The PDK used here is IHP SG13G2 with a modified .lib file: the timing, capacitance and power values were changed, while the .lef, .gds and wire RC files are unchanged. All results below are for the modified .lib, and differ from what the original PDK gives.

<file path="src/rtl/aes_key_expander.sv">
// aes_key_expander: AES-128 key schedule into an 11-entry key store, served by round index
module aes_key_expander #(
  parameter int NO_ROWS   = 4,
  parameter int NO_COLS   = 4,
  parameter int NO_ROUNDS = 10
) (
  input  logic                                 aes_clk,
  input  logic                                 resetn,
  input  logic                                 key_exp_en,
  input  logic                                 key_load_i,
  input  logic [NO_ROWS-1:0][NO_COLS-1:0][7:0] cipher_key_i,
  input  logic                                 key_req_i,
  input  logic [3:0]                           key_sel_i,
  output logic                                 key_vld_o,
  output logic [NO_ROWS-1:0][NO_COLS-1:0][7:0] round_key_o,
  output logic                                 key_exp_busy_o,
  output logic                                 key_exp_done_o,
  output logic                                 key_sel_err_o
);
  typedef logic [NO_ROWS-1:0][NO_COLS-1:0][7:0] key_t;
  typedef enum logic [1:0] {IDLE, EXPAND, READY} state_t;

  localparam logic [0:255][7:0] SBOX = {
    128'h637c777bf26b6fc53001672bfed7ab76, 128'hca82c97dfa5947f0add4a2af9ca472c0,
    128'hb7fd9326363ff7cc34a5e5f171d83115, 128'h04c723c31896059a071280e2eb27b275,
    128'h09832c1a1b6e5aa0523bd6b329e32f84, 128'h53d100ed20fcb15b6acbbe394a4c58cf,
    128'hd0efaafb434d338545f9027f503c9fa8, 128'h51a3408f929d38f5bcb6da2110fff3d2,
    128'hcd0c13ec5f974417c4a77e3d645d1973, 128'h60814fdc222a908846eeb814de5e0bdb,
    128'he0323a0a4906245cc2d3ac629195e479, 128'he7c8376d8dd54ea96c56f4ea657aae08,
    128'hba78252e1ca6b4c6e8dd741f4bbd8b8a, 128'h703eb5664803f60e613557b986c11d9e,
    128'he1f8981169d98e949b1e87e9ce5528df, 128'h8ca1890dbfe6426841992d0fb054bb16
  };

  // Rcon indexed directly by the round counter; unused slots are zero
  localparam logic [0:15][7:0] RCON = {
    8'h00, 8'h01, 8'h02, 8'h04, 8'h08, 8'h10, 8'h20, 8'h40,
    8'h80, 8'h1b, 8'h36, 8'h00, 8'h00, 8'h00, 8'h00, 8'h00
  };

  // One AES-128 schedule step: t = SubWord(RotWord(w3)) ^ Rcon, then chained column XORs
  function automatic key_t next_key(key_t k, logic [7:0] rc);
    logic [NO_ROWS-1:0][7:0] t;
    key_t n;
    for (int r = 0; r < NO_ROWS; r++) t[r] = SBOX[k[(r + 1) % NO_ROWS][NO_COLS-1]];
    t[0] = t[0] ^ rc;
    for (int r = 0; r < NO_ROWS; r++) begin
      n[r][0] = k[r][0] ^ t[r];
      for (int c = 1; c < NO_COLS; c++) n[r][c] = k[r][c] ^ n[r][c-1];
    end
    return n;
  endfunction

  state_t                   state;
  logic [3:0]               cnt;
  logic [NO_ROUNDS:0][NO_ROWS-1:0][NO_COLS-1:0][7:0] store;
  key_t                     nxt;
  logic                     sel_ok;

  // Next round key derived from the previously written store entry
  always_comb begin
    nxt    = next_key(store[cnt - 4'd1], RCON[cnt]);
    sel_ok = key_sel_i <= 4'(NO_ROUNDS);
  end

  // Control FSM, key store and registered handshake outputs
  always_ff @(posedge aes_clk or negedge resetn) begin
    if (!resetn) begin
      state          <= IDLE;
      cnt            <= '0;
      store          <= '0;
      round_key_o    <= '0;
      key_vld_o      <= 1'b0;
      key_exp_busy_o <= 1'b0;
      key_exp_done_o <= 1'b0;
      key_sel_err_o  <= 1'b0;
    end else begin
      key_vld_o     <= 1'b0;
      key_sel_err_o <= 1'b0;
      if (!key_exp_en) begin
        state          <= IDLE;
        key_exp_busy_o <= 1'b0;
        key_exp_done_o <= 1'b0;
      end else if (key_load_i) begin
        store[0]       <= cipher_key_i;
        cnt            <= 4'd1;
        state          <= EXPAND;
        key_exp_busy_o <= 1'b1;
        key_exp_done_o <= 1'b0;
      end else begin
        case (state)
          EXPAND: begin
            store[cnt] <= nxt;
            cnt        <= cnt + 4'd1;
            if (cnt == 4'(NO_ROUNDS)) begin
              state          <= READY;
              key_exp_busy_o <= 1'b0;
              key_exp_done_o <= 1'b1;
            end
          end
          READY: begin
            key_vld_o     <= key_req_i & sel_ok;
            key_sel_err_o <= key_req_i & ~sel_ok;
            if (key_req_i && sel_ok) round_key_o <= store[key_sel_i];
          end
          default: ;
        endcase
      end
    end
  end
endmodule

</file>
<file path="config.mk">
export PLATFORM = ihp-sg13g2
export DESIGN_NAME = aes_key_expander
export DESIGN_NICKNAME = d
export VERILOG_FILES = /design/src/rtl/aes_key_expander.sv
export SDC_FILE = /design/constraint.sdc
export NUM_CORES = 2
export LEC_CHECK = 0
export ABC_CLOCK_PERIOD_IN_PS = 10800
export BUFFER_PORTS_ARGS = -buffer_cell sg13g2_buf_1
export CAP_MARGIN = 20
export CORE_ASPECT_RATIO = 1.25
export CORE_MARGIN = 20
export CORE_UTILIZATION = 45
export CTS_CLUSTER_DIAMETER = 100
export DETAILED_ROUTE_END_ITERATION = 7
export GPL_TIMING_DRIVEN = 0
export HOLD_SLACK_MARGIN = 0.06
export LIB_FILES = /design/modified/sg13g2_stdcell_typ_1p20V_25C.lib
export PLACE_DENSITY = 0.66
export SETUP_SLACK_MARGIN = 0.3
export SLEW_MARGIN = 0
export SYNTH_ARGS = -nofsm -noshare
export SYNTH_HDL_FRONTEND = slang
export SYNTH_SLANG_ARGS = --single-unit
</file>
<file path="constraint.sdc">
create_clock -name aes_clk -period 10.8 [get_ports aes_clk]
set_input_delay 1.08 -clock aes_clk [delete_from_list [all_inputs] [get_ports aes_clk]]
set_output_delay 1.08 -clock aes_clk [all_outputs]
set_load 0.02 [all_outputs]
</file>
<file path="ihp-sg13g2_excerpts/config.mk">
# From ihp-sg13g2/config.mk (excerpt)
# The design's config.mk overrides what is set with ?=.
export DONT_USE_CELLS += \
sg13g2_lgcp_1 \
sg13g2_sighold \
sg13g2_slgcp_1 \
sg13g2_dfrbp_2
export IO_PLACER_V ?= Metal2
export IO_PLACER_H ?= Metal3
export CORE_MARGIN ?= 17.5
export PLACE_DENSITY ?= 0.65
export MIN_ROUTING_LAYER    ?= Metal2
export MAX_ROUTING_LAYER    ?= Metal5
</file>
<file path="ihp-sg13g2_excerpts/tech.lef">
# From ihp-sg13g2/lef/sg13g2_tech.lef (excerpt)
LAYER Metal2
  TYPE ROUTING ;
  DIRECTION VERTICAL ;
  PITCH 0.48 ;
  WIDTH 0.20 ;
END Metal2
LAYER Metal3
  TYPE ROUTING ;
  DIRECTION HORIZONTAL ;
  PITCH 0.42 ;
  WIDTH 0.20 ;
END Metal3
LAYER Metal4
  TYPE ROUTING ;
  DIRECTION VERTICAL ;
  PITCH 0.48 ;
  WIDTH 0.20 ;
END Metal4
LAYER Metal5
  TYPE ROUTING ;
  DIRECTION HORIZONTAL ;
  PITCH 0.42 ;
  WIDTH 0.20 ;
END Metal5
# From ihp-sg13g2/lef/sg13g2_stdcell.lef (excerpt)
SITE CoreSite
  CLASS CORE ;
  SIZE 0.48 BY 3.78 ;
END CoreSite
</file>
<file path="ihp-sg13g2_excerpts/setRC.tcl">
# From ihp-sg13g2/setRC.tcl (excerpt)
# Resistance in kohm and capacitance in pF, per um of wire. Final timing uses extracted values instead.
set_layer_rc -layer Metal2 -resistance 2.53519E-03 -capacitance 1.69121E-04
set_layer_rc -layer Metal3 -resistance 1.54329E-03 -capacitance 1.82832E-04
set_layer_rc -layer Metal4 -resistance 6.31424E-04 -capacitance 1.66454E-04
set_layer_rc -layer Metal5 -resistance 6.84051E-04 -capacitance 8.57431E-05
set_wire_rc -signal -resistance 2.07259E-03 -capacitance 1.73072E-04
set_wire_rc -clock -resistance 2.48603E-03 -capacitance 1.44812E-04
</file>
<file path="ihp-sg13g2_excerpts/modified/cells.lib">
/* modified .lib (not the original values) */
/* An excerpt, not the whole library; the values are the modified ones that the flow read. It holds,
   for a selection of cell families, the type with the most total area after synthesis. Some cells
   of the worst setup path after synthesis are included. Some of that path's arcs have their delay
   table, with only the index points near the path's slews and loads. Of an arc's conditions, only
   those that set its delay on the path are kept. Further tables are examples, with their first few
   index points only. Everything else is left out. */
/* /design/modified/sg13g2_stdcell_typ_1p20V_25C.lib (modified) */
library (sg13g2_stdcell_typ_1p20V_25C) {
  delay_model : table_lookup;
  capacitive_load_unit (1,pf);
  leakage_power_unit : "1pW";
  time_unit : "1ns";
  voltage_unit : "1V";
  nom_voltage : 1.2;
  power_lut_template (POWER_7x7ds1) {
    variable_1 : input_transition_time;
    variable_2 : total_output_net_capacitance;
  }
  lu_table_template (TIMING_DELAY_7x7ds1) {
    variable_1 : input_net_transition;
    variable_2 : total_output_net_capacitance;
  }
  power_lut_template (passive_POWER_7x1ds1) {
    variable_1 : input_transition_time;
  }
  cell (sg13g2_a22oi_1) {
    area : 10.8486;
    cell_leakage_power : 134.699;
    pin (Y) {
      direction : "output";
      function : "!((A1*A2)+(B1*B2))";
      timing () {
        related_pin : "A2";
        timing_sense : negative_unate;
        timing_type : combinational;
        when : "(A1 * B1)";
        cell_rise (TIMING_DELAY_7x7ds1) {
          index_1 ("0.0186, 0.0966, 0.174");
          index_2 ("0.001, 0.0234");
          values ( \
            "0.0976123, 0.30555", \
            "0.145385, 0.359262", \
            "0.175291, 0.40435" \
          );
        }
      }
    }
    pin (A1) {
      direction : "input";
      capacitance : 0.00328983;
    }
    pin (A2) {
      direction : "input";
      capacitance : 0.00328143;
    }
    pin (B1) {
      direction : "input";
      capacitance : 0.00322014;
    }
    pin (B2) {
      direction : "input";
      capacitance : 0.00319631;
    }
  }
  cell (sg13g2_and2_1) {
    area : 9.072;
    cell_leakage_power : 68.805;
    pin (X) {
      direction : "output";
      function : "(A*B)";
      timing () {
        related_pin : "A";
        timing_sense : positive_unate;
        timing_type : combinational;
        cell_rise (TIMING_DELAY_7x7ds1) {
          index_1 ("0.0186, 0.0966, 0.174");
          index_2 ("0.001, 0.0234");
          values ( \
            "0.0875127, 0.178308", \
            "0.130003, 0.222083", \
            "0.157887, 0.251057" \
          );
        }
      }
    }
    pin (A) {
      direction : "input";
      capacitance : 0.0029748;
    }
    pin (B) {
      direction : "input";
      capacitance : 0.00296726;
    }
  }
  cell (sg13g2_buf_1) {
    area : 7.2576;
    cell_leakage_power : 86.0473;
    pin (X) {
      direction : "output";
      function : "A";
    }
    pin (A) {
      direction : "input";
      capacitance : 0.00233129;
    }
  }
  cell (sg13g2_buf_16) {
    area : 45.36;
    pin (X) {
      direction : "output";
      function : "A";
      timing () {
        related_pin : "A";
        timing_sense : positive_unate;
        timing_type : combinational;
        cell_rise (TIMING_DELAY_7x7ds1) {
          index_1 ("0.0186, 0.0966, 0.174");
          index_2 ("0.001, 0.3744");
          values ( \
            "0.075559, 0.175422", \
            "0.126373, 0.227848", \
            "0.159335, 0.263531" \
          );
        }
      }
    }
    pin (A) {
      direction : "input";
      capacitance : 0.0175614;
    }
  }
  cell (sg13g2_dfrbpq_1) {
    area : 48.9888;
    cell_leakage_power : 479.885;
    pin (Q) {
      direction : "output";
      function : "IQ";
      timing () {
        related_pin : "CLK";
        timing_sense : non_unate;
        timing_type : rising_edge;
        cell_rise (TIMING_DELAY_7x7ds1) {
          index_1 ("0.0186, 0.0966, 0.174");
          index_2 ("0.001, 0.0234, 0.039");
          values ( \
            "0.234468, 0.332334, 0.397308", \
            "0.290824, 0.389553, 0.454701", \
            "0.329328, 0.427875, 0.493007" \
          );
        }
      }
    }
    pin (CLK) {
      direction : "input";
      capacitance : 0.00326822;
      internal_power () {
        rise_power (passive_POWER_7x1ds1) {
          index_1 ("0.0186, 0.0966, 0.174");
          values ( \
            "0.013698, 0.013219, 0.0132518" \
          );
        }
      }
    }
    pin (D) {
      direction : "input";
      capacitance : 0.00167515;
    }
    pin (RESET_B) {
      direction : "input";
      capacitance : 0.00600226;
    }
    ff (IQ,IQN) {
      clear : "RESET_B'";
      clocked_on : "CLK";
      next_state : "D";
    }
  }
  cell (sg13g2_inv_1) {
    area : 5.4432;
    cell_leakage_power : 44.1022;
    pin (Y) {
      direction : "output";
      function : "!(A)";
      timing () {
        related_pin : "A";
        timing_sense : negative_unate;
        timing_type : combinational;
        cell_rise (TIMING_DELAY_7x7ds1) {
          index_1 ("0.0186, 0.0966");
          index_2 ("0.001, 0.0234");
          values ( \
            "0.0191252, 0.0789541", \
            "0.0370451, 0.118462" \
          );
        }
      }
    }
    pin (A) {
      direction : "input";
      capacitance : 0.00326889;
    }
  }
  cell (sg13g2_mux4_1) {
    area : 38.1024;
    cell_leakage_power : 367.33;
    pin (X) {
      direction : "output";
      function : "(A0*(!S0*!S1))+(A1*(S0*!S1))+(A2*(!S0*S1))+(A3*(S0*S1))";
      timing () {
        related_pin : "S0";
        timing_sense : negative_unate;
        timing_type : combinational;
        when : "(A2 * !A3 * S1)";
        cell_fall (TIMING_DELAY_7x7ds1) {
          index_1 ("0.0966, 0.174, 0.3294, 0.6408");
          index_2 ("0.001, 0.0234");
          values ( \
            "0.353986, 0.475999", \
            "0.392124, 0.514004", \
            "0.44824, 0.569832", \
            "0.532077, 0.654073" \
          );
        }
      }
      internal_power () {
        related_pin : "S1";
        rise_power (POWER_7x7ds1) {
          index_1 ("0.0186, 0.0966, 0.174");
          index_2 ("0.001, 0.0234");
          values ( \
            "0.00765956, 0.00796774", \
            "0.00796177, 0.00833504", \
            "0.00824187, 0.0085242" \
          );
        }
      }
    }
    pin (A0) {
      direction : "input";
      capacitance : 0.00381189;
    }
    pin (A1) {
      direction : "input";
      capacitance : 0.00378084;
    }
    pin (A2) {
      direction : "input";
      capacitance : 0.00381004;
    }
    pin (A3) {
      direction : "input";
      capacitance : 0.00389465;
    }
    pin (S0) {
      direction : "input";
      capacitance : 0.0113008;
    }
    pin (S1) {
      direction : "input";
      capacitance : 0.00687473;
    }
  }
  cell (sg13g2_nand2_1) {
    area : 7.2576;
    cell_leakage_power : 77.1833;
    pin (Y) {
      direction : "output";
      function : "!(A*B)";
      timing () {
        related_pin : "A";
        timing_sense : negative_unate;
        timing_type : combinational;
        cell_rise (TIMING_DELAY_7x7ds1) {
          index_1 ("0.0186, 0.0966");
          index_2 ("0.001, 0.0234, 0.039");
          values ( \
            "0.0218093, 0.0833859, 0.124892", \
            "0.0419574, 0.124332, 0.167319" \
          );
        }
      }
    }
    pin (A) {
      direction : "input";
      capacitance : 0.00334768;
    }
    pin (B) {
      direction : "input";
      capacitance : 0.00345462;
    }
  }
  cell (sg13g2_nor2_1) {
    area : 7.2576;
    cell_leakage_power : 57.2172;
    pin (Y) {
      direction : "output";
      function : "!(A+B)";
      timing () {
        related_pin : "A";
        timing_sense : negative_unate;
        timing_type : combinational;
        cell_rise (TIMING_DELAY_7x7ds1) {
          index_1 ("0.0186, 0.0966");
          index_2 ("0.001, 0.0234");
          values ( \
            "0.0645998, 0.266292", \
            "0.10104, 0.314222" \
          );
        }
      }
    }
    pin (A) {
      direction : "input";
      capacitance : 0.00285824;
    }
    pin (B) {
      direction : "input";
      capacitance : 0.00274392;
    }
  }
  cell (sg13g2_o21ai_1) {
    area : 9.072;
    cell_leakage_power : 100.046;
    pin (Y) {
      direction : "output";
      function : "!((A1+A2)*B1)";
      timing () {
        related_pin : "A1";
        timing_sense : negative_unate;
        timing_type : combinational;
        cell_fall (TIMING_DELAY_7x7ds1) {
          index_1 ("0.0186, 0.0966, 0.174");
          index_2 ("0.001, 0.0234");
          values ( \
            "0.0611724, 0.186627", \
            "0.0966401, 0.233053", \
            "0.11865, 0.272313" \
          );
        }
      }
      internal_power () {
        related_pin : "B1";
        rise_power (POWER_7x7ds1) {
          index_1 ("0.0186, 0.0966, 0.174");
          index_2 ("0.001, 0.0234, 0.039");
          values ( \
            "0.0024166, 0.00314943, 0.00313855", \
            "0.00219775, 0.00281263, 0.00286824", \
            "0.00240933, 0.00260621, 0.00280078" \
          );
        }
      }
    }
    pin (A1) {
      direction : "input";
      capacitance : 0.00354013;
    }
    pin (A2) {
      direction : "input";
      capacitance : 0.00350763;
    }
    pin (B1) {
      direction : "input";
      capacitance : 0.00337011;
    }
  }
  cell (sg13g2_or3_1) {
    area : 12.7008;
    cell_leakage_power : 71.9346;
    pin (X) {
      direction : "output";
      function : "(A+B+C)";
      timing () {
        related_pin : "A";
        timing_sense : positive_unate;
        timing_type : combinational;
        cell_rise (TIMING_DELAY_7x7ds1) {
          index_1 ("0.0186, 0.0966");
          index_2 ("0.001, 0.0234");
          values ( \
            "0.103936, 0.212837", \
            "0.169762, 0.279298" \
          );
        }
      }
    }
    pin (A) {
      direction : "input";
      capacitance : 0.00262017;
    }
    pin (B) {
      direction : "input";
      capacitance : 0.00255291;
    }
    pin (C) {
      direction : "input";
      capacitance : 0.00242711;
    }
  }
  cell (sg13g2_xnor2_1) {
    area : 14.5152;
    cell_leakage_power : 122.703;
    pin (Y) {
      direction : "output";
      function : "!(A^B)";
      timing () {
        related_pin : "B";
        timing_sense : positive_unate;
        timing_type : combinational;
        when : "A";
        cell_rise (TIMING_DELAY_7x7ds1) {
          index_1 ("0.0186, 0.0966, 0.174, 0.3294");
          index_2 ("0.001, 0.0234, 0.039");
          values ( \
            "0.0646683, 0.128151, 0.168819", \
            "0.0953144, 0.160229, 0.201275", \
            "0.115595, 0.181359, 0.222601", \
            "0.144241, 0.212377, 0.253421" \
          );
        }
      }
    }
    pin (A) {
      direction : "input";
      capacitance : 0.00618397;
    }
    pin (B) {
      direction : "input";
      capacitance : 0.00559714;
    }
  }
}
</file>
# results with the modified .lib
Word level (Yosys, flattened, before mapping)
Memory sizes are Yosys's and may differ from the RTL's.
Index checks and enable logic that the tools add are counted.
{ "word_totals": {"regBits": 1546, "romBits": 8320, "inputBits": 137, "mem_count": 5} }
{ "mem_list": {"columns": ["memory", "words", "word_bits", "read_ports", "rd_ports_with_merged_regs", "write_ports", "line_no", "rtl"], "rows": [
  ["(no name shown)", 256, 8, 1, 0, 0, "44", "for (int r = 0; r < NO_ROWS; r++) t[r] = SBOX[k[(r + 1) % NO_ROWS][NO_COLS-1]];"],
  ["(no name shown)", 256, 8, 1, 0, 0, "44", null],
  ["(no name shown)", 256, 8, 1, 0, 0, "44", null],
  ["(no name shown)", 256, 8, 1, 0, 0, "44", null],
  ["(no name shown)", 16, 8, 1, 0, 0, "61", "nxt = next_key(store[cnt - 4'd1], RCON[cnt]);"]
]} }
{ "classes": {"addsub": 2, "order_cmp": 10, "eq_ne": 5, "n_mux": 39, "bitwise_logic": 26, "n_reduce_logical": 7} }
{ "ops": {"columns": ["op", "n"], "rows": [
  ["bitwise mux 1408 bit", 1],
  ["binary-select mux 128 bit (select 4 bit)", 2],
  ["2-to-1 mux 128 bit", 5],
  ["demux 128 bit (select 4 bit)", 1],
  ["bitwise XOR 8 bit", 17],
  ["2-to-1 mux 8 bit", 10],
  ["greater-or-equal comparator 9 bit, second input constant", 4],
  ["inverter 8 -> 9 bit", 4],
  ["less-than comparator 4 x 5 -> 1 bit, second input constant", 3],
  ["2-to-1 mux 1 bit", 14],
  ["2-to-1 mux 2 bit", 4],
  ["2-to-1 mux 4 bit", 2],
  ["!= test 3 x 1 -> 1 bit, second input constant", 2],
  ["greater-or-equal comparator 5 bit, second input constant", 1],
  ["inverter 4 -> 5 bit", 1],
  ["adder 4 x 1 -> 4 bit, second input constant", 1],
  ["equality test 4 bit, second input constant", 1],
  ["greater-or-equal comparator 4 x 1 -> 1 bit, second input constant", 1],
  ["<= comparator 4 bit, second input constant", 1],
  ["AND reduction 2 bit", 2],
  ["AND reduction 4 bit", 1],
  ["subtractor 4 x 1 -> 4 bit, second input constant", 1],
  ["AND reduction 3 bit", 1],
  ["bitwise AND 1 bit", 2],
  ["5 further kinds", 7]
]} }

Longest topological paths before layout
{ "logic_depth": {"word_depth": 15, "depth_mapped": 26} }

Worst setup path before layout
Ideal clock, no wire load.
{ "synth_path": {"path_type": "flip-flop to flip-flop", "start": "register cnt[1]", "end": "register store[1116] (netlist name)", "arrival_time_ns": 3.941, "t_required_ns": 10.601, "path_slack_ns": 6.661, "stages_incl_launch_ff": 23, "path_buffers": 17, "synth_period_minus_slack_ns": 4.139, "cell_sequence": "dfrbpq_1 > buf_16 > buf_16 > buf_16 > buf_16 > buf_16 > buf_8 > buf_8 > buf_8 > buf_8 > buf_16 > buf_8 > buf_8 > buf_8 > buf_8 > buf_8 > buf_4 > mux4_1 > a22oi_1 > xnor2_1 > xnor2_1 > buf_4 > o21ai_1"} }
{ "synth_via": {"elab_chain_cells": 12, "elab_cells_between_ends": 17, "cone_classes": "add/sub (1); order compare (2); mux (7); bitwise (5); reduce/logical (1); memory (1)"} }
{ "synth_rtl": {"columns": ["item", "line_no", "rtl"], "rows": [
  ["from (decl)", "54", "logic [3:0] cnt;"],
  ["from (signal assigned)", "93", "cnt <= cnt + 4'd1;"],
  ["subtractor 4 x 1 -> 4 bit", "61", null],
  ["binary-select mux 128 bit (select 4 bit)", "61", null],
  ["2-to-1 mux 128 bit (implied by the code)", "61", null],
  ["inverter 8 -> 9 bit (implied by the code)", "44", null],
  ["memory (256 x 8 bit)", null, null],
  ["2-to-1 mux 8 bit (implied by the code) (2 in a row)", "44", null],
  ["bitwise XOR 8 bit", "47", "n[r][0] = k[r][0] ^ t[r];"],
  ["bitwise XOR 8 bit (3 in a row)", "48", "for (int c = 1; c < NO_COLS; c++) n[r][c] = k[r][c] ^ n[r][c-1];"],
  ["bitwise mux 1408 bit *", "92", "store[cnt] <= nxt;"],
  ["to (signal, indexed assignment)", "92", null],
  ["to (decl)", "55", "logic [NO_ROUNDS:0][NO_ROWS-1:0][NO_COLS-1:0][7:0] store;"]
]} }
Every way passes the cells marked *; elsewhere a longest branch is shown, timed or not. The select of a mux whose other input is x is not followed.
A chain may end at the register's enable or synchronous reset.

Worst setup path after layout
{ "layout_path": {"start": "register cnt[3]", "end": "register store[1049] (netlist name)"} }
{ "layout_via": {"elab_chain_cells": 13, "elab_cells_between_ends": 22, "cone_classes": "add/sub (1); order compare (2); mux (9); bitwise (7); reduce/logical (1); memory (2)"} }
{ "layout_rtl": {"columns": ["item", "line_no", "rtl"], "rows": [
  ["subtractor 4 x 1 -> 4 bit", "61", null],
  ["binary-select mux 128 bit (select 4 bit)", "61", null],
  ["2-to-1 mux 128 bit (implied by the code)", "61", null],
  ["inverter 8 -> 9 bit (implied by the code)", "44", null],
  ["memory (256 x 8 bit)", null, null],
  ["2-to-1 mux 8 bit (implied by the code) (2 in a row)", "44", null],
  ["bitwise XOR 8 bit", "45", "t[0] = t[0] ^ rc;"],
  ["bitwise XOR 8 bit", "47", null],
  ["bitwise XOR 8 bit (3 in a row)", "48", null],
  ["bitwise mux 1408 bit *", "92", null]
]} }
Marks and branches as above.

Use of the excerpt's cells after synthesis
{ "synth_cells_by_type": {"columns": ["cell", "n", "total_area_um2"], "rows": [
  ["dfrbpq_1", 1544, 75638.7],
  ["mux4_1", 517, 19698.9],
  ["o21ai_1", 2062, 18706.5],
  ["nand2_1", 1972, 14312.0],
  ["a22oi_1", 558, 6053.5],
  ["buf_1", 750, 5443.2],
  ["nor2_1", 327, 2373.2],
  ["xnor2_1", 160, 2322.4],
  ["and2_1", 106, 961.6],
  ["buf_16", 19, 861.8],
  ["inv_1", 86, 468.1],
  ["or3_1", 34, 431.8],
  ["types not in the excerpt (27)", 3039, 38998.7],
  ["total", 11174, 186270.6]
]} }

Slew, load and delay along the worst setup path after synthesis
Ideal clock, no wire load.
{ "synth_launch": {"path_type": "flip-flop to flip-flop", "launch_clock_arrival_ns": 0.0000} }
{ "synth_arcs": {"columns": ["cell", "pins", "edge_in_out", "in_slew_ns", "fanout", "load_pF", "cell_delay_ns", "t_out_ns"], "rows": [
  ["dfrbpq_1", "CLK -> Q", "rise -> rise", 0.0000, 1, 0.0179, 0.2945, 0.2945],
  ["buf_16", "A -> X", "rise -> rise", 0.1228, 7, 0.0642, 0.1549, 0.4494],
  ["buf_16", "A -> X", "rise -> rise", 0.0463, 9, 0.1040, 0.1213, 0.5707],
  ["buf_16", "A -> X", "rise -> rise", 0.0548, 10, 0.0937, 0.1241, 0.6948],
  ["buf_16", "A -> X", "rise -> rise", 0.0518, 10, 0.1035, 0.1248, 0.8196],
  ["buf_16", "A -> X", "rise -> rise", 0.0549, 10, 0.1002, 0.1259, 0.9456],
  ["buf_8", "A -> X", "rise -> rise", 0.0540, 10, 0.0794, 0.1403, 1.0858],
  ["buf_8", "A -> X", "rise -> rise", 0.0721, 10, 0.0767, 0.1509, 1.2367],
  ["buf_8", "A -> X", "rise -> rise", 0.0712, 10, 0.1066, 0.1662, 1.4030],
  ["buf_8", "A -> X", "rise -> rise", 0.0902, 10, 0.1007, 0.1757, 1.5786],
  ["buf_16", "A -> X", "rise -> rise", 0.0871, 10, 0.0954, 0.1458, 1.7244],
  ["buf_8", "A -> X", "rise -> rise", 0.0541, 10, 0.1011, 0.1519, 1.8763],
  ["buf_8", "A -> X", "rise -> rise", 0.0861, 10, 0.1037, 0.1746, 2.0509],
  ["buf_8", "A -> X", "rise -> rise", 0.0889, 10, 0.0747, 0.1609, 2.2118],
  ["buf_8", "A -> X", "rise -> rise", 0.0707, 10, 0.0868, 0.1553, 2.3671],
  ["buf_8", "A -> X", "rise -> rise", 0.0776, 9, 0.1019, 0.1679, 2.5350],
  ["buf_4", "A -> X", "rise -> rise", 0.0874, 10, 0.1176, 0.2716, 2.8066],
  ["mux4_1", "S0 -> X", "rise -> fall", 0.1772, 1, 0.0032, 0.4054, 3.2120],
  ["a22oi_1", "A2 -> Y", "fall -> rise", 0.0620, 2, 0.0112, 0.2208, 3.4328],
  ["xnor2_1", "B -> Y", "rise -> rise", 0.2163, 1, 0.0056, 0.1371, 3.5699],
  ["xnor2_1", "B -> Y", "rise -> rise", 0.1019, 1, 0.0040, 0.1053, 3.6752],
  ["buf_4", "A -> X", "rise -> rise", 0.0738, 10, 0.0365, 0.1751, 3.8503],
  ["o21ai_1", "A1 -> Y", "rise -> fall", 0.0736, 1, 0.0017, 0.0902, 3.9405]
]} }
{ "synth_path_end": {"arrival_time_ns": 3.9405, "t_required_ns": 10.6014, "path_slack_ns": 6.6609} }

# results with the modified .lib
==> impl_metrics.py <==
metrics = {
    "layout": {
        "area_growth_pct": 13.9,
        "multi_input_area_sq_mm": 0.0918,
        "fin_util_pct": 51.6,
        "final_cells": 13200,
        "fillers": 22800,
        "register_area_sq_mm": 0.0756,
        "drive_above_1_share_pct": 10.1,
        "finish.net_count": 13300,
    },
    "sta": {
        "worst_pin_slew_ns": 2.10,
        "hold_viol": 0,
        "setup-violations-final": 23,
        "fin_ws_ns": -0.0643,
        "layout_min_cycle_time_ns": 10.86,
        "fmax_ghz": 0.0920,
        "grt_setup_unrepaired": "no",
        "fin_crit_sh_pct": 101,
        "slew_headroom_pct": 16.1,
        "drv_fanout": 3,
        "drv_slew": 0,
        "worst_clock_skew_ns": 0.0275,
    },
    "power": {
        "ir_drop_v": 0.00843,
        "pwr-share-clk_pct": 13.7,
        "fin_total_pwr_w": 0.0424,
        "p_comb_share_pct": 55.4,
        "p_int_w": 0.0250,
        "p_leak_nw": 11400,
        "swShare_pct": 40.9,
        "net-switching-power_w": 0.0174,
        "seq_power_share_pct": 31.0,
        "power_density_mw_per_mm2": 200,
    },
    "place": {
        "gp_congestion": 0.654,
        "post-place-ws_ns": -9.51,
        "port_buffers": 264,
        "dp_cells": 12900,
        "dp_hpwl_um": 685000,
    },
    "critical_path": {
        "timing.rr.start": "cnt[3]$_DFFE_PN0P_",
        "critPathCaptureType": "register",
        "critical_path_class": "reg -> reg",
        "crit_fanout": 8,
        "reg2reg_depth": 30,
        "cp_data_required_time_ns": 11.21,
        "reg2reg_slack_ns": -0.06,
        "crit_slowest_cell": "buf_1",
        "critical_path.startpoint_type": "register",
        "rr_endpoint": "store[1049]$_DFFE_PN0P_",
        "critPathTopFamily": "buffers and inverters",
        "cp_num_buf_inv": 24,
        "slowest_delay_ns": 0.56,
        "cp.arrival_ns": 11.27,
        "crit_top_cell": "buf_2",
    },
    "floorplanning": {
        "fp.dieH_um": 759,
        "taps": 0,
        "floorplan.initialDensity_pct": 45.3,
        "dieWidth_um": 615,
        "io_pins": 269,
        "dieArea_sq_mm": 0.467,
        "num_rows": 189,
        "design.core.area_sq_mm": 0.411,
    },
    "logic_synthesis": {
        "syn_nets": 11300,
        "synth_top_flop_cell": "dfrbpq_1",
        "syn_avg_cell_area_sq_um": 16.7,
        "ys_seq_elements": 1544,
        "yosysUniqueCellTypes": 39,
        "synthCells": 11200,
        "yosysWarnings": 1,
        "syn_area_sq_mm": 0.186,
        "yosysSeqAreaShare_pct": 40.6,
    },
    "detailed_routing": {
        "routed_via_density": 8.91,
        "via_count": 118000,
        "wl_per_cell_um": 64.5,
        "ant_nets": 0,
        "drc": 0,
        "firstDrtPassIters": 8,
        "wl_um": 852000,
        "drt_iter0_drc": 19300,
    },
    "clock_tree": {
        "cts_max_level": 5,
        "clock_path_buffers": 4,
        "clock_latency_ns": 0.63,
        "cts_made_buffers": 240,
        "cts_tree": "done",
        "cts.sinks": 1544,
        "cts-root-buf": "buf_16",
        "clk_pin_slew_worst_paths_ns": 0.04,
    },
    "global_routing": {
        "grt_pass1_vias": 104000,
        "overflow": 0,
        "antenna_found_initial": 17,
        "grt_pass1_wl_um": 1100000,
        "grtUsageTotal_pct": 22.4,
        "grt_max_degree": 9,
    },
    "outcome": {
        "run_status": "finished, violations left",
        "violations": "fanout limit, setup timing",
    },
    "worst_hold_path": {
        "min_from": "round_key_o[48]$_DFFE_PN0P_",
        "hold_depth": 2,
        "min-delay-path-class": "reg -> reg",
        "hold_end": "round_key_o[48]$_DFFE_PN0P_",
    },
    "flow_run": {
        "cap_viol_max_count": 0,
    },
}
==> cell usage after synthesis, types with 31 or more instances <==
| master | instances | area, sq um |
|---|---|---|
| a21oi_1 | 449 | 4070 |
| dfrbpq_1 | 1544 | 75600 |
| or3_1 | 34 | 432 |
| nor3_1 | 209 | 1900 |
| a221oi_1 | 253 | 3670 |
| and2_1 | 106 | 962 |
| nand2b_1 | 76 | 689 |
| nand2_1 | 1972 | 14300 |
| mux2_1 | 370 | 6710 |
| nor2_1 | 327 | 2370 |
| buf_4 | 282 | 4090 |
| o21ai_1 | 2062 | 18700 |
| nor4_2 | 31 | 675 |
| a22oi_1 | 558 | 6050 |
| buf_2 | 292 | 2650 |
| a21o_1 | 88 | 1120 |
| or2_1 | 34 | 308 |
| and4_1 | 32 | 464 |
| inv_1 | 86 | 468 |
| nand4_1 | 117 | 1270 |
| buf_1 | 750 | 5440 |
| nand3b_1 | 36 | 457 |
| nor2b_1 | 150 | 1360 |
| nor4_1 | 91 | 991 |
| mux4_1 | 517 | 19700 |
| nand3_1 | 177 | 1610 |
| buf_8 | 226 | 5330 |
| xnor2_1 | 160 | 2320 |
==> per-layer routing <==
metal / track usage (%) / wire length [um]
Metal2: 44.5 / 286000
Metal3: 31.9 / 329000
Metal4: 12.2 / 195000
Metal5: 2.86 / 41300
==> power by group through the flow <==
stage	clock network, W	registers (W)	logic [W]
final	0.00579	0.0131	0.0235
after CTS	0.00567	0.0131	0.0223
after detailed placement	0	0.0132	0.0222
after global placement	0	0.0152	0.0200
after global routing	0.00587	0.0132	0.0238
after floorplan	0	0.0129	0.0140
==> layout by cell type, fill, tap and decap left out, types with 27 or more instances in the layout <==
master	count
or3_1	34
inv_1	89
dfrbpq_1	1544
or2_1	34
nand3b_1	36
nand4_1	117
buf_4	329
nor2_1	327
nor4_1	91
nor4_2	31
a221oi_1	253
nor2_2	27
o21ai_1	2062
mux4_1	517
a21oi_1	448
nand3_1	177
nand2_1	1972
mux2_1	370
and4_1	32
a22oi_1	558
buf_8	259
buf_16	285
nand2b_1	76
nor3_1	209
buf_2	355
and2_1	106
a21o_1	88
nor2b_1	150
buf_1	2348
xnor2_1	160
==> through the flow <==
stage	setup TNS, ns	instance area [sq um]	hold slack, ns
final	-0.636	212000	0.412
after global routing	0	212000	0.435
after detailed placement	-9041.62	199000	0.402
after CTS	0	212000	0.418
after global placement	-	188000	0.397
after floorplan	0	186000	0.386
==> what timing repair did <==
item                                    4_1_cts  5_1_grt
hold buffers                                  0        0
gates cloned                                  0        0
gates resized for setup                     170       20
setup buffers                                 6        3
pin swaps                                     6        4
endpoints found under the setup margin     1283      246
==> kinds of logic (layout without fill, tap and decap cells) <==
family                    Yosys count  after routing  share of synthesized area (%)
other                               0             24                              0
and+or+nand+nor                  3483           3483                           15.5
xor gates and xnor gates          183            183                           1.43
AOI/OAI and AO/OA                3420           3420                           18.1
muxes                             887            887                           14.2
DFF                              1544           1544                           40.6
buffers and inverters            1657           3670                           10.1
==> tightest hold or removal path: cells and delay by family (launching register included) <==
family | cells | cell delay [ns]
AOI/OAI and AO/OA | 1 | 0.05
and+or+nand+nor | 1 | 0.04
DFF | 1 | 0.27
==> layout make-up <==
class / count / area share (%)
clock inverter: 6 / 0.0214
clock buffer: 269 / 5.71
sequential: 1544 / 35.7
timing repair buffer: 1738 / 6.38
antenna: 24 / 0.0616
multi-input combinational: 7973 / 43.3
buffer: 1569 / 8.68
inverter: 88 / 0.227
==> state kept, by name, indices dropped and copies added (netlist names) <==
register	count
cnt	4
key_exp_done_o	1
key_sel_err_o	1
key_vld_o	1
round_key_o	128
state	1
store	1408
==> worst max path at each step <==
stage / start / endpoint / slack (ns) / cells after the start
floorplan: cnt[1]$_DFFE_PN0P_ / store[1116]$_DFFE_PN0P_ / 6.66 / 22
global placement: resetn / store[565]$_DFFE_PN0P_ / -50.84 / 1
detailed placement: cnt[1]$_DFFE_PN0P_ / store[220]$_DFFE_PN0P_ / -9.51 / 40
CTS: cnt[0]$_DFFE_PN0P_ / store[186]$_DFFE_PN0P_ / 0.30 / 36
global route: cnt[3]$_DFFE_PN0P_ / store[921]$_DFFE_PN0P_ / 0.33 / 30
finish: cnt[3]$_DFFE_PN0P_ / store[1049]$_DFFE_PN0P_ / -0.06 / 30
(Power assumes the default switching activity.)
